$ cat src/rtl/fmul_seq.sv
// Sequential IEEE-754 single-precision multiplier: 24-cycle shift-add mantissa product,
// then normalise, round-to-nearest-even and finish, for a fixed 27-cycle latency.
module fmul_seq (
    input  logic        clock,
    input  logic        reset,
    input  logic        start,
    input  logic [31:0] a,
    input  logic [31:0] b,
    output logic [31:0] y,
    output logic        done,
    output logic        busy
);
    typedef enum logic [2:0] {IDLE, MUL, NORM, RND, FIN} state_t;

    state_t             state_q, state_d;
    logic        [4:0]  cnt_q, cnt_d;
    logic        [23:0] ma_q, ma_d, mb_q, mb_d;
    logic        [47:0] prod_q, prod_d;
    logic signed [9:0]  exp_q, exp_d;
    logic               sign_q, sign_d;
    logic               spec_q, spec_d;
    logic        [31:0] spec_val_q, spec_val_d;
    logic        [23:0] mant_q, mant_d;
    logic        [2:0]  grs_q, grs_d;
    logic        [31:0] y_q, y_d;

    logic               a_zero, b_zero, a_inf, b_inf, a_nan, b_nan, op_sign;
    logic        [47:0] add_term;
    logic               round_up;
    logic        [24:0] rsum;
    logic signed [9:0]  exp_r;
    logic        [22:0] frac_r;

    assign a_zero  = (a[30:23] == 8'h00);
    assign b_zero  = (b[30:23] == 8'h00);
    assign a_inf   = (a[30:23] == 8'hFF) && (a[22:0] == 23'd0);
    assign b_inf   = (b[30:23] == 8'hFF) && (b[22:0] == 23'd0);
    assign a_nan   = (a[30:23] == 8'hFF) && (a[22:0] != 23'd0);
    assign b_nan   = (b[30:23] == 8'hFF) && (b[22:0] != 23'd0);
    assign op_sign = a[31] ^ b[31];

    assign add_term = mb_q[cnt_q] ? ({24'd0, ma_q} << cnt_q) : 48'd0;

    // Guard must be set, then round up on anything beyond a tie or an odd lsb.
    assign round_up = grs_q[2] & (grs_q[1] | grs_q[0] | mant_q[0]);
    assign rsum     = {1'b0, mant_q} + {24'd0, round_up};
    assign exp_r    = exp_q + $signed({9'd0, rsum[24]});
    assign frac_r   = rsum[24] ? rsum[23:1] : rsum[22:0];

    always_comb begin
        state_d    = state_q;
        cnt_d      = cnt_q;
        ma_d       = ma_q;
        mb_d       = mb_q;
        prod_d     = prod_q;
        exp_d      = exp_q;
        sign_d     = sign_q;
        spec_d     = spec_q;
        spec_val_d = spec_val_q;
        mant_d     = mant_q;
        grs_d      = grs_q;
        y_d        = y_q;
        case (state_q)
            IDLE: begin
                if (start) begin
                    state_d    = MUL;
                    cnt_d      = 5'd0;
                    ma_d       = {1'b1, a[22:0]};
                    mb_d       = {1'b1, b[22:0]};
                    prod_d     = 48'd0;
                    sign_d     = op_sign;
                    exp_d      = $signed({2'b00, a[30:23]}) + $signed({2'b00, b[30:23]}) - 10'sd127;
                    spec_d     = 1'b1;
                    if (a_nan || b_nan || (a_inf && b_zero) || (b_inf && a_zero))
                        spec_val_d = 32'h7FC0_0000;
                    else if (a_inf || b_inf)
                        spec_val_d = {op_sign, 8'hFF, 23'd0};
                    else if (a_zero || b_zero)
                        spec_val_d = {op_sign, 31'd0};
                    else begin
                        spec_d     = 1'b0;
                        spec_val_d = 32'd0;
                    end
                end
            end
            MUL: begin
                prod_d = prod_q + add_term;
                if (cnt_q == 5'd23) begin
                    cnt_d   = 5'd0;
                    state_d = NORM;
                end else begin
                    cnt_d = cnt_q + 5'd1;
                end
            end
            NORM: begin
                state_d = RND;
                if (prod_q[47]) begin
                    mant_d = prod_q[47:24];
                    grs_d  = {prod_q[23], prod_q[22], |prod_q[21:0]};
                    exp_d  = exp_q + 10'sd1;
                end else begin
                    mant_d = prod_q[46:23];
                    grs_d  = {prod_q[22], prod_q[21], |prod_q[20:0]};
                end
            end
            RND: begin
                state_d = FIN;
                exp_d   = exp_r;
                if (spec_q)
                    y_d = spec_val_q;
                else if (exp_r >= 10'sd255)
                    y_d = {sign_q, 8'hFF, 23'd0};
                else if (exp_r <= 10'sd0)
                    y_d = {sign_q, 31'd0};
                else
                    y_d = {sign_q, exp_r[7:0], frac_r};
            end
            FIN:     state_d = IDLE;
            default: state_d = IDLE;
        endcase
    end

    always_ff @(posedge clock) begin
        if (reset) begin
            state_q    <= IDLE;
            cnt_q      <= 5'd0;
            ma_q       <= 24'd0;
            mb_q       <= 24'd0;
            prod_q     <= 48'd0;
            exp_q      <= 10'sd0;
            sign_q     <= 1'b0;
            spec_q     <= 1'b0;
            spec_val_q <= 32'd0;
            mant_q     <= 24'd0;
            grs_q      <= 3'd0;
            y_q        <= 32'd0;
        end else begin
            state_q    <= state_d;
            cnt_q      <= cnt_d;
            ma_q       <= ma_d;
            mb_q       <= mb_d;
            prod_q     <= prod_d;
            exp_q      <= exp_d;
            sign_q     <= sign_d;
            spec_q     <= spec_d;
            spec_val_q <= spec_val_d;
            mant_q     <= mant_d;
            grs_q      <= grs_d;
            y_q        <= y_d;
        end
    end

    assign y    = y_q;
    assign done = (state_q == FIN);
    assign busy = (state_q != IDLE);
endmodule

$ cat config.mk
export PLATFORM = ihp-sg13g2
export DESIGN_NAME = fmul_seq
export DESIGN_NICKNAME = d
export VERILOG_FILES = /design/src/rtl/fmul_seq.sv
export SDC_FILE = /design/constraint.sdc
export NUM_CORES = 1
export LEC_CHECK = 0
export BUFFER_PORTS_ARGS = -buffer_cell sg13g2_buf_2
export CAP_MARGIN = 30
export CORE_MARGIN = 30
export CORE_UTILIZATION = 63
export DETAILED_ROUTE_END_ITERATION = 10
export PLACE_DENSITY = 0.83
export SETUP_SLACK_MARGIN = 0.15
export SLEW_MARGIN = 20
export SYNTH_ARGS = -nofsm -noshare
export SYNTH_HDL_FRONTEND = slang
export SYNTH_SLANG_ARGS = --single-unit
$ cat constraint.sdc
create_clock -name clock -period 4 [get_ports clock]
set_clock_uncertainty 0.05 [all_clocks]
set_input_delay 0.2 -clock clock [delete_from_list [all_inputs] [get_ports clock]]
set_output_delay 0.2 -clock clock [all_outputs]
set_load 0.01 [all_outputs]
==> run metrics, run 1 <==
run status=finished with violations; failing checks=max-fanout violations; DR vias=16349; Worst Path Required=4.21 ns; antenna violations before repair=0; worst min-delay path class=in -> reg; Synth top area share=a little under a third; Hold Startpoint=b[22]; CTS buffer count=49; Die Y=approximately 270 µm; Pleak=948 nW; hold slack=about 0.037 ns; final net count=2469; Slew HR=80.0%; DR WL Metal4=roughly 7300 µm; wire per inst=27.7 µm; io pins=101; total track usage=a little under an eighth; Reg power frac=51.4%; Final period util=92.3%; Power Total=approximately 4.8 mW; Seq cells post-synth=177; clk buf depth=3; CTS tree=done; CP Data Arrival Time=approximately 4 ns; H-tree Lvls=5; Routed Antenna Nets=0; DP HPWL=48100 µm; WHS Path Cells=3; Slew @ Worst Pin=0.502 ns; remaining routing DRC violations=0; final setup TNS=0 ns; Num Clock Sinks=177; max-fanout violation count=1; first-pass detailed-route iteration total=5; Synth Flop Type=dfrbpq_1; max cap viols=0; CTS root buffer=buf_8; Synth Cell Area=around 28000 µm²; Final Max Slew Viols=0; vias in the first global route=15173; Cell Pwr Density=between 150 and 200 nW/µm²; worst setup path class=reg -> reg; r2r endpoint=prod_q[45]; buffers added on ports=100; Mean Syn Cell Area=13.4 µm²; share of cells above drive strength 1=7.91%; Psw=0.964 mW; Worst-path clk slew=0.03 ns; Ys Warns=1; commonest cells after routing, fill and taps aside=250 x nand2_1, 240 x nor2_1, 193 x buf_1; hold endpoint=mb_q[22]; worst reg2reg path depth=20; area added between synthesis and finish=12.4%; die area=73800 µm²; DR WL Metal3=between 20000 and 30000 µm; Sw Share=20.0%; Clk pwr share=38.0%; commonest non-fill, non-tap cell in the layout=nand2_1; CP Max Fanout=8; internal power=3.86 mW; first-pass GRT wire length=102000 µm; nature of the critical path endpoint=register; setup slack, reg-to-reg=0.31 ns; diode count=0; minimum clock period=3.69 ns; Reg-to-Reg Start=cnt_q[1]; Finish-stage setup viols=0; die span in x=272 µm; Iter 0 DRT Violations=1635; unrepaired setup endpoints after global routing=false; crit start category=register; # rows=55; Metal2 Wirelength=31500 µm; Syn Inst Count=approximately 2100; Yosys cell types=38; largest net degree at the start of global routing=17; Routed WL=66800 µm; Well Taps=0; Core Area=43900 µm²; Fmax achieved=0.271 GHz; Max rail drop VDD=between 0.003 and 0.004 V; dominant cell type by area after synthesis=dfrbpq_1; Hold Vio Cnt, Final=0; grt total ovfl=0; Fillers=2027; synth top area cells=dfrbpq_1 31%, nand2_1 6.4%, nor2_1 6.2%; post-synthesis sequential area ratio=30.7%; vias per inst=between 6 and 7; Initial Util=64.3%; Comb pwr share=10.6%; worst skew pair latency=0.38 ns; GPL Wtd Cong=0.562
## how the worst max path moves through the flow
stage	cells after the start	startpoint	end	slack, ns
after global placement	19	grs_q[2]	y[7]	0.30
after detailed placement	21	cnt_q[1]	prod_q[45]	0.17
after floorplan	26	grs_q[2]	y[0]	0.83
final	20	cnt_q[1]	prod_q[45]	0.31
after CTS	20	cnt_q[1]	prod_q[35]	0.19
after global routing	21	cnt_q[1]	prod_q[45]	0.12
## through the flow
| stage | std cells | setup slack, ns | utilization [%] | area, µm² |
|---|---|---|---|---|
| CTS | 2392 | 0.187 | 71.7 | 31500 |
| finish | 2415 | 0.309 | 72.3 | 31700 |
| global route | 2415 | 0.124 | 72.3 | 31700 |
| detailed placement | 2278 | 0.167 | 66.3 | 29100 |
| global placement | 2278 | 0.296 | 66.3 | 29100 |
| floorplan | 2279 | 0.826 | - | 29500 |
## area by class of cell
| class | count | area [µm²] | share of cell area, % |
|---|---|---|---|
| Multi-Input combinational cell | 1571 | 16600 | 52.1 |
| Sequential cell | 177 | 8670 | 27.3 |
| Timing Repair Buffer | 360 | 3290 | 10.4 |
| Clock buffer | 49 | 1500 | 4.74 |
| Tie cell | 177 | 1280 | 4.05 |
| Inverter | 66 | 363 | 1.14 |
| Clock inverter | 15 | 81.6 | 0.257 |
## critical path: stages (launching register included)
cell and delay, ns:
dfrbpq_2 0.25, buf_1 0.21, buf_1 0.24, buf_1 0.18, nand2b_1 0.10, a21oi_1 0.08, mux4_1 0.25, a221oi_1 0.43
and4_1 0.26, a21oi_1 0.04, o21ai_1 0.16, and2_1 0.13, o21ai_1 0.12, a21oi_2 0.15, a21oi_1 0.07, nor3_2 0.18
a21oi_2 0.07, nor2_1 0.17, xnor2_1 0.17, a21o_1 0.14, and3_1 0.11
## power groups by stage
stage,sequential [mW],clock (mW),combinational [mW]
2_1_floorplan,2.47,0,0.375
4_1_cts,2.48,1.84,0.477
3_3_place_gp,2.50,0,0.433
6_report,2.48,1.83,0.514
3_5_place_dp,2.50,0,0.446
5_1_grt,2.48,1.92,0.551
## synthesized netlist by cell type (47+ instances only)
library cell / n
xnor2_1: 61
nand3_1: 62
buf_1: 202
dfrbpq_1: 177
nand2_1: 250
buf_2: 47
o21ai_1: 191
nor2_1: 240
mux2_1: 80
a21oi_1: 154
nor2b_1: 47
inv_1: 64
a22oi_1: 79
nor3_1: 51
## flip-flops by register name (all words and copies together) (netlist names), 3 cells and up
signal,count
state_q,3
exp_q,10
mb_q,23
grs_q,3
spec_val_q,3
prod_q,48
cnt_q,5
ma_q,24
mant_q,24
y,32
## logic make-up after synthesis
| kind of cell | share of synthesized area, % |
|---|---|
| buf+inv | 10.8 |
| simple gates | 25.3 |
| other cells | 0.0257 |
| xor+xnor | 5.29 |
| mux | 9.86 |
| flops | 30.7 |
| compound gates | 18.0 |
## per-layer routing
| layer | vias up | track usage (%) | share of wire, % |
|---|---|---|---|
| Metal1 | 7795 | - | - |
| Metal2 | 7447 | 29.5 | 47 |
| Metal5 | - | 0 | 0.26 |
| Metal4 | 23 | 1.27 | 11 |
| Metal3 | 1084 | 17.0 | 42 |
## repair_timing
action	CTS	global route
resized for setup	0	12
setup endpoints to repair	3	46
setup buffers	3	23
pin swaps	2	10
hold buffers	47	0
hold endpoints to repair	49	0
Power figures use the tool's default switching activity.
==> run 2, diff against run 1 <==
==> constraint.sdc (replaced) <==
create_clock -name clock -period 4 [get_ports clock]
set_clock_uncertainty 0.05 [all_clocks]
set_input_delay 0.4 -clock clock [delete_from_list [all_inputs] [get_ports clock]]
set_output_delay 0.4 -clock clock [all_outputs]
set_load 0.01 [all_outputs]
==> run 2 against run 1 <==
Against the previous run:
- maximum frequency is essentially flat
- setup slack improved by 0.0029 ns
- combinational power down 7.4%
- the flow still finishes with violations (max-fanout violations)
- critical path type unchanged
- design area fell by 2.2%
- clock-buffer cell count unchanged
- critical endpoint is now prod_q[37]
- wire length shrank 6.0%
- utilization decreased by 1.6 points
==> run metrics, run 2 (synthesis gave the netlist of run 1 again) <==
clk buf depth=3 (unchanged); wire per inst=26.4 µm (was 27.7 µm); dpl cell area=29100 µm² (about the same); DR WL Metal3=26800 µm (was 27800 µm); Num Clock Sinks=177 (unchanged); final setup TNS=0 ns (unchanged); Core Area=43900 µm² (unchanged); Pleak=973 nW (was 948 nW); max cap viols=0 (unchanged); internal power=3.84 mW (was 3.86 mW); antenna violations before repair=0 (unchanged); Max rail drop VDD=0.00528 V (was 0.00311 V); final core occ=70.7% (was 72.3%); diode count=0 (unchanged); worst min-delay path class=in -> reg (unchanged); crit start category=register (unchanged); CP Data Arrival Time=3.90 ns (about the same); nature of the critical path endpoint=register (unchanged); # rows=55 (unchanged); Worst Path Required=4.21 ns (about the same); Reg power frac=51.8% (was 51.4%); CTS tree=done (unchanged); Largest stage delay, worst path=0.25 ns (was 0.43 ns); worst skew pair latency=0.38 ns (about the same); Finish-stage setup viols=0 (unchanged); die span in x=272 µm (unchanged); Fmax achieved=0.271 GHz (about the same); worst setup path class=reg -> reg (unchanged); Sw Share=19.9% (was 20.0%); minimum clock period=3.69 ns (about the same); max reg flops=48 (unchanged); Hold Vio Cnt, Final=0 (unchanged); cell mode on critical path=o21ai_1; share of cells above drive strength 1=8.02% (was 7.91%); slowest CP cell=dfrbpq_2 (was a221oi_1); Finished Layout Cells=2381 (was 2415); run status=finished with violations (unchanged); crit-path cells=buf_2, buf_2, mux4_1, mux2_1, a22oi_1, buf_1, nand2b_1, nand4_1, nor4_1, nor2b_1, a22oi_1, a221oi_1, buf_2, o21ai_1, o21ai_1, buf_1, buf_1, a21o_1, o21ai_1, xnor2_1, o21ai_1, a22oi_1, nor2_1 (was buf_1, buf_1, buf_1, nand2b_1, a21oi_1, mux4_1, a221oi_1, and4_1, a21oi_1, o21ai_1, and2_1, o21ai_1, a21oi_2, a21oi_1, nor3_2, a21oi_2, nor2_1, xnor2_1, a21o_1, and3_1); total track usage=10.9% (was 11.6%); buffers added on ports=100 (unchanged); Cell Pwr Density=154 nW/µm² (was 152 nW/µm²); final net count=2435 (was 2469); Design Area, Final=31100 µm² (was 31700 µm²); CTS buffer count=49 (unchanged); Final period util=92.2% (was 92.3%); Worst-path clk slew=0.04 ns (was 0.03 ns); remaining routing DRC violations=0 (unchanged); Iter 0 DRT Violations=1443 (was 1635); max-fanout violation count=1 (unchanged); GPL Wtd Cong=0.575 (was 0.562); Psw=0.952 mW (was 0.964 mW); commonest non-fill, non-tap cell in the layout=nand2_1 (unchanged); commonest cells after routing, fill and taps aside=250 x nand2_1, 239 x nor2_1, 204 x buf_1 (was 250 x nand2_1, 240 x nor2_1, 193 x buf_1); io pins=101 (unchanged); DP HPWL=48700 µm (was 48100 µm); vias in the first global route=14824 (was 15173); CP Max Fanout=8 (unchanged); unrepaired setup endpoints after global routing=false (unchanged); Slew @ Worst Pin=0.533 ns (was 0.502 ns); largest net degree at the start of global routing=17 (unchanged); placed insts=2280 (was 2278); Routed Antenna Nets=0 (unchanged); first-pass GRT wire length=96900 µm (was 102000 µm); failing checks=max-fanout violations (unchanged); Fillers=2085 (was 2027); grt total ovfl=0 (unchanged); Die Y=272 µm (unchanged); first-pass detailed-route iteration total=5 (unchanged); Comb pwr share=9.9% (was 10.6%); H-tree Lvls=5 (unchanged); Initial Util=64.3% (unchanged); Slew HR=78.7% (was 80.0%); vias per inst=6.68 (was 6.77); Metal2 Wirelength=30000 µm (was 31500 µm); die area=73800 µm² (unchanged); cts-stage hold buffer count=0 (was 47); Largest Register=prod_q (unchanged); Routed WL=62800 µm (was 66800 µm); Power Total=4.79 mW (was 4.83 mW); area added between synthesis and finish=9.95% (was 12.4%); Final Max Slew Viols=0 (unchanged); DR WL Metal4=5850 µm (was 7330 µm); Clk pwr share=38.3% (was 38.0%); DR vias=15898 (was 16349); Well Taps=0 (unchanged); CTS root buffer=buf_8 (unchanged)
run 2: worst max-delay path: cells and delay by family (launching register included):
family / cells / cell delay, ns
buffers and inverters: 6 / 0.86
AND/OR/NAND/NOR: 5 / 0.66
XOR/XNOR: 1 / 0.12
flip-flops: 1 / 0.25
multiplexers: 2 / 0.39
AO/OA/AOI/OAI: 9 / 1.24
run 2: area by class of cell:
class | instances | area (µm²) | share of cell area, %
inverters | 66 | 363 | 1.17
clock buffers | 49 | 1500 | 4.84
multi-input cells | 1571 | 16500 | 53.3
repair buffers | 326 | 2610 | 8.40
clock inverters | 15 | 81.6 | 0.263
tie cells | 177 | 1280 | 4.14
flip-flops and latches | 177 | 8670 | 27.9
run 2: per-stage QoR:
step,setup slack (ns),hold slack [ns]
floorplan,0.826,0.224
CTS,0.181,0.0973
finish,0.312,0.146
detailed placement,0.202,0.226
global route,0.0715,0.0949
global placement,0.298,0.224
run 2: routing by layer:
metal | vias up | GRT usage, % | share of wire (%)
Metal5 | - | 0 | 0.14
Metal4 | 16 | 0.762 | 9.3
Metal3 | 923 | 16.5 | 43
Metal2 | 7220 | 27.5 | 48
Metal1 | 7739 | - | -
run 2: repair_timing:
item,in CTS,in global routing
pin swaps,1,21
gates resized for setup,0,14
endpoints found under the setup margin,8,50
setup buffers,2,35
run 2: path summary, 6_finish.rpt:
| path | depth (start not counted) | endpoint | slack, ns | from |
|---|---|---|---|---|
| hold / removal | 3 | mb_q[18] | 0.15 | b[18] |
| setup / recovery | 23 | prod_q[37] | 0.31 | cnt_q[1] |
| hold reg to reg | 2 | y[16] | 0.23 | y[16] |
| setup reg to reg | 23 | prod_q[37] | 0.31 | cnt_q[1] |
run 2: power groups by stage:
stage	logic, mW	clock network (mW)	registers [mW]
after global placement	0.434	0	2.50
after detailed placement	0.448	0	2.50
after global routing	0.515	1.92	2.48
after floorplan	0.375	0	2.47
after CTS	0.451	1.85	2.48
final	0.476	1.84	2.48
==> run 3, diff against run 2 <==
--- a/config.mk
+++ b/config.mk
@@ -8,9 +8,9 @@
 export BUFFER_PORTS_ARGS = -buffer_cell sg13g2_buf_2
 export CAP_MARGIN = 30
 export CORE_MARGIN = 30
-export CORE_UTILIZATION = 63
+export CORE_UTILIZATION = 68
 export DETAILED_ROUTE_END_ITERATION = 10
-export PLACE_DENSITY = 0.83
+export PLACE_DENSITY = 0.88
 export SETUP_SLACK_MARGIN = 0.15
 export SLEW_MARGIN = 20
 export SYNTH_ARGS = -nofsm -noshare
==> constraint.sdc (replaced) <==
create_clock -name clock -period 4.76 [get_ports clock]
set_clock_uncertainty 0.05 [all_clocks]
set_input_delay 0.476 -clock clock [delete_from_list [all_inputs] [get_ports clock]]
set_output_delay 0.476 -clock clock [all_outputs]
set_load 0.01 [all_outputs]
==> run 3 against run 2 <==
Against the previous run:
- the run still ends with max-fanout violations unresolved
- design area fell by 1.6%
- first-iteration DRC count grew 6.4%
- cell count decreased by 2.3%
- maximum frequency fell by 13%
- register-to-register slack better by 0.20 ns
- largest power group unchanged
- via count down 1.2%
- sequential power shrank 16%
- clock-buffer cell count did not move
- non-clock buffer count down 55
- utilization rose by 4.2 points
- sequential cell count stayed put
==> run metrics, run 3 (synthesis gave the netlist of run 1 again) <==
run status=finished with violations (unchanged); failing checks=max-fanout violations (unchanged); # rows=53 (was 55); internal power=3.22 mW (was 3.84 mW); share of cells above drive strength 1=7.05% (was 8.02%); Worst Path Required=4.97 ns (was 4.21 ns); nature of the critical path endpoint=register (unchanged); crit start category=register (unchanged); diode count=0 (unchanged); Iter 0 DRT Violations=1535 (was 1443); worst reg2reg path depth=21 (was 23); minimum clock period=4.25 ns (was 3.69 ns); vias in the first global route=14654 (was 14824); max cap viols=0 (unchanged); Final Max Slew Viols=0 (unchanged); final core occ=75.0% (was 70.7%); Post-CTS Setup Bufs=0 (was 2); Sw Share=19.5% (was 19.9%); Slew HR=78.2% (was 78.7%); Routed WL=61500 µm (was 62800 µm); largest net degree at the start of global routing=17 (unchanged); clk buf depth=3 (unchanged); cell mode on critical path=buf_1 (was o21ai_1); final net count=2380 (was 2435); Reg power frac=52.1% (was 51.8%); Routed Antenna Nets=0 (unchanged); Finish-stage setup viols=0 (unchanged); first-pass GRT wire length=96700 µm (was 96900 µm); WHS Path Cells=2 (was 3); Clk pwr share=38.2% (was 38.3%); io pins=101 (unchanged); Largest Register=prod_q (unchanged); Buf/Inv on CP=3 (was 6); Psw=0.783 mW (was 0.952 mW); slowest CP cell=a221oi_1 (was dfrbpq_2); Comb pwr share=9.8% (was 9.9%); Final period util=89.2% (was 92.2%); Reg-to-Reg Start=cnt_q[1] (unchanged); Levels on crit path=21 (was 23); max-fanout violation count=1 (unchanged); Pleak=818 nW (was 973 nW); Cell Pwr Density=131 nW/µm² (was 154 nW/µm²); commonest non-fill, non-tap cell in the layout=nand2_1 (unchanged); cts-stage hold buffer count=0 (unchanged); unrepaired setup endpoints after global routing=false (unchanged); Max rail drop VDD=0.00391 V (was 0.00528 V); CTS buffer count=49 (unchanged); CTS root buffer=buf_8 (unchanged); DP HPWL=47500 µm (was 48700 µm); CP Data Arrival Time=4.46 ns (was 3.90 ns); worst min-delay path class=in -> reg (unchanged); buffers added on ports=100 (unchanged); hold endpoint=y[31] (was mb_q[18]); die span in x=264 µm (was 272 µm); Slew @ Worst Pin=0.547 ns (was 0.533 ns); Initial Util=69.3% (was 64.3%); r2r endpoint=prod_q[45] (was prod_q[37]); Num Clock Sinks=177 (unchanged); commonest cells after routing, fill and taps aside=250 x nand2_1, 240 x nor2_1, 191 x o21ai_1 (was 250 x nand2_1, 239 x nor2_1, 204 x buf_1); grt total ovfl=0 (unchanged); max reg flops=48 (unchanged); antenna violations before repair=0 (unchanged); Hold Startpoint=reset (was b[18]); CP Max Fanout=8 (unchanged); Hold Vio Cnt, Final=0 (unchanged); die area=69600 µm² (was 73800 µm²); Die Y=264 µm (was 272 µm); Fillers=1781 (was 2085); CTS tree=done (unchanged); H-tree Lvls=5 (unchanged); remaining routing DRC violations=0 (unchanged); first-pass detailed-route iteration total=8 (was 5); DR vias=15711 (was 15898); worst skew pair latency=0.38 ns (about the same); GPL Wtd Cong=0.589 (was 0.575); crit-path cells=buf_1, buf_1, buf_1, nor2_1, and2_1, nand2_1, a221oi_1, xnor2_1, nor4_2, a21o_1, a22oi_1, a221oi_1, o21ai_1, a21oi_2, a21oi_1, nor3_2, a21oi_2, nor2_1, xnor2_1, a21o_1, and3_1 (was buf_2, buf_2, mux4_1, mux2_1, a22oi_1, buf_1, nand2b_1, nand4_1, nor4_1, nor2b_1, a22oi_1, a221oi_1, buf_2, o21ai_1, o21ai_1, buf_1, buf_1, a21o_1, o21ai_1, xnor2_1, o21ai_1, a22oi_1, nor2_1); wire per inst=26.5 µm (was 26.4 µm); final setup TNS=0 ns (unchanged); Fmax achieved=0.235 GHz (was 0.271 GHz); Largest stage delay, worst path=0.40 ns (was 0.25 ns); setup slack, reg-to-reg=0.51 ns (was 0.31 ns); Well Taps=0 (unchanged); worst setup path class=reg -> reg (unchanged); vias per inst=6.75 (was 6.68); Worst-path clk slew=0.03 ns (was 0.04 ns); area added between synthesis and finish=8.22% (was 9.95%); delay-heaviest family, CP=compound AO/OA/AOI/OAI gates (unchanged); total track usage=11.4% (was 10.9%); Core Area=40800 µm² (was 43900 µm²); Post-CTS Resized=0 (unchanged)
[run 3: power by group through the flow]
stage                     clock network (mW)  registers [mW]  logic (mW)
after floorplan                            0            2.08       0.315
after global placement                     0            2.10       0.363
after detailed placement                   0            2.10       0.375
after CTS                               1.54            2.08       0.378
after global routing                    1.60            2.09       0.423
final                                   1.53            2.08       0.391
[run 3: worst max path at each step]
stage | endpoint | from | slack [ns]
2_1_floorplan | y[0] | grs_q[2] | 1.59
5_1_grt | prod_q[45] | cnt_q[1] | 0.28
6_report | prod_q[45] | cnt_q[1] | 0.51
3_5_place_dp | prod_q[45] | cnt_q[3] | 0.72
3_3_place_gp | prod_q[39] | cnt_q[3] | 0.89
4_1_cts | prod_q[45] | cnt_q[1] | 0.70
[run 3: stage by stage]
| step | cells | hold slack (ns) | cell area [µm²] | power, mW | setup WS, ns |
|---|---|---|---|---|---|
| after floorplan | 2279 | 0.224 | 29500 | 2.39 | 1.59 |
| after global placement | 2262 | 0.225 | 29000 | 2.46 | 0.894 |
| after detailed placement | 2262 | 0.226 | 29000 | 2.48 | 0.722 |
| after CTS | 2326 | 0.197 | 30600 | 4.00 | 0.703 |
| after global routing | 2326 | 0.186 | 30600 | 4.11 | 0.281 |
| final | 2326 | 0.220 | 30600 | 4.00 | 0.512 |
[run 3: final cells by class]
cell class                      instances  area, µm²  area share [%]
Tie cell                              177       1280            4.20
Clock inverter                         15       81.6           0.267
Timing Repair Buffer                  271       2150            7.03
Multi-Input combinational cell       1571      16500            54.0
Inverter                               66        363            1.19
Clock buffer                           49       1500            4.92
Sequential cell                       177       8670            28.4
[run 3: per-layer routing]
metal	vias up	track usage, %	wire length [µm]
Metal5	-	0.0547	286
Metal2	7091	29.4	29900
Metal3	969	16.8	25400
Metal4	45	0.982	5980
Metal1	7606	-	-
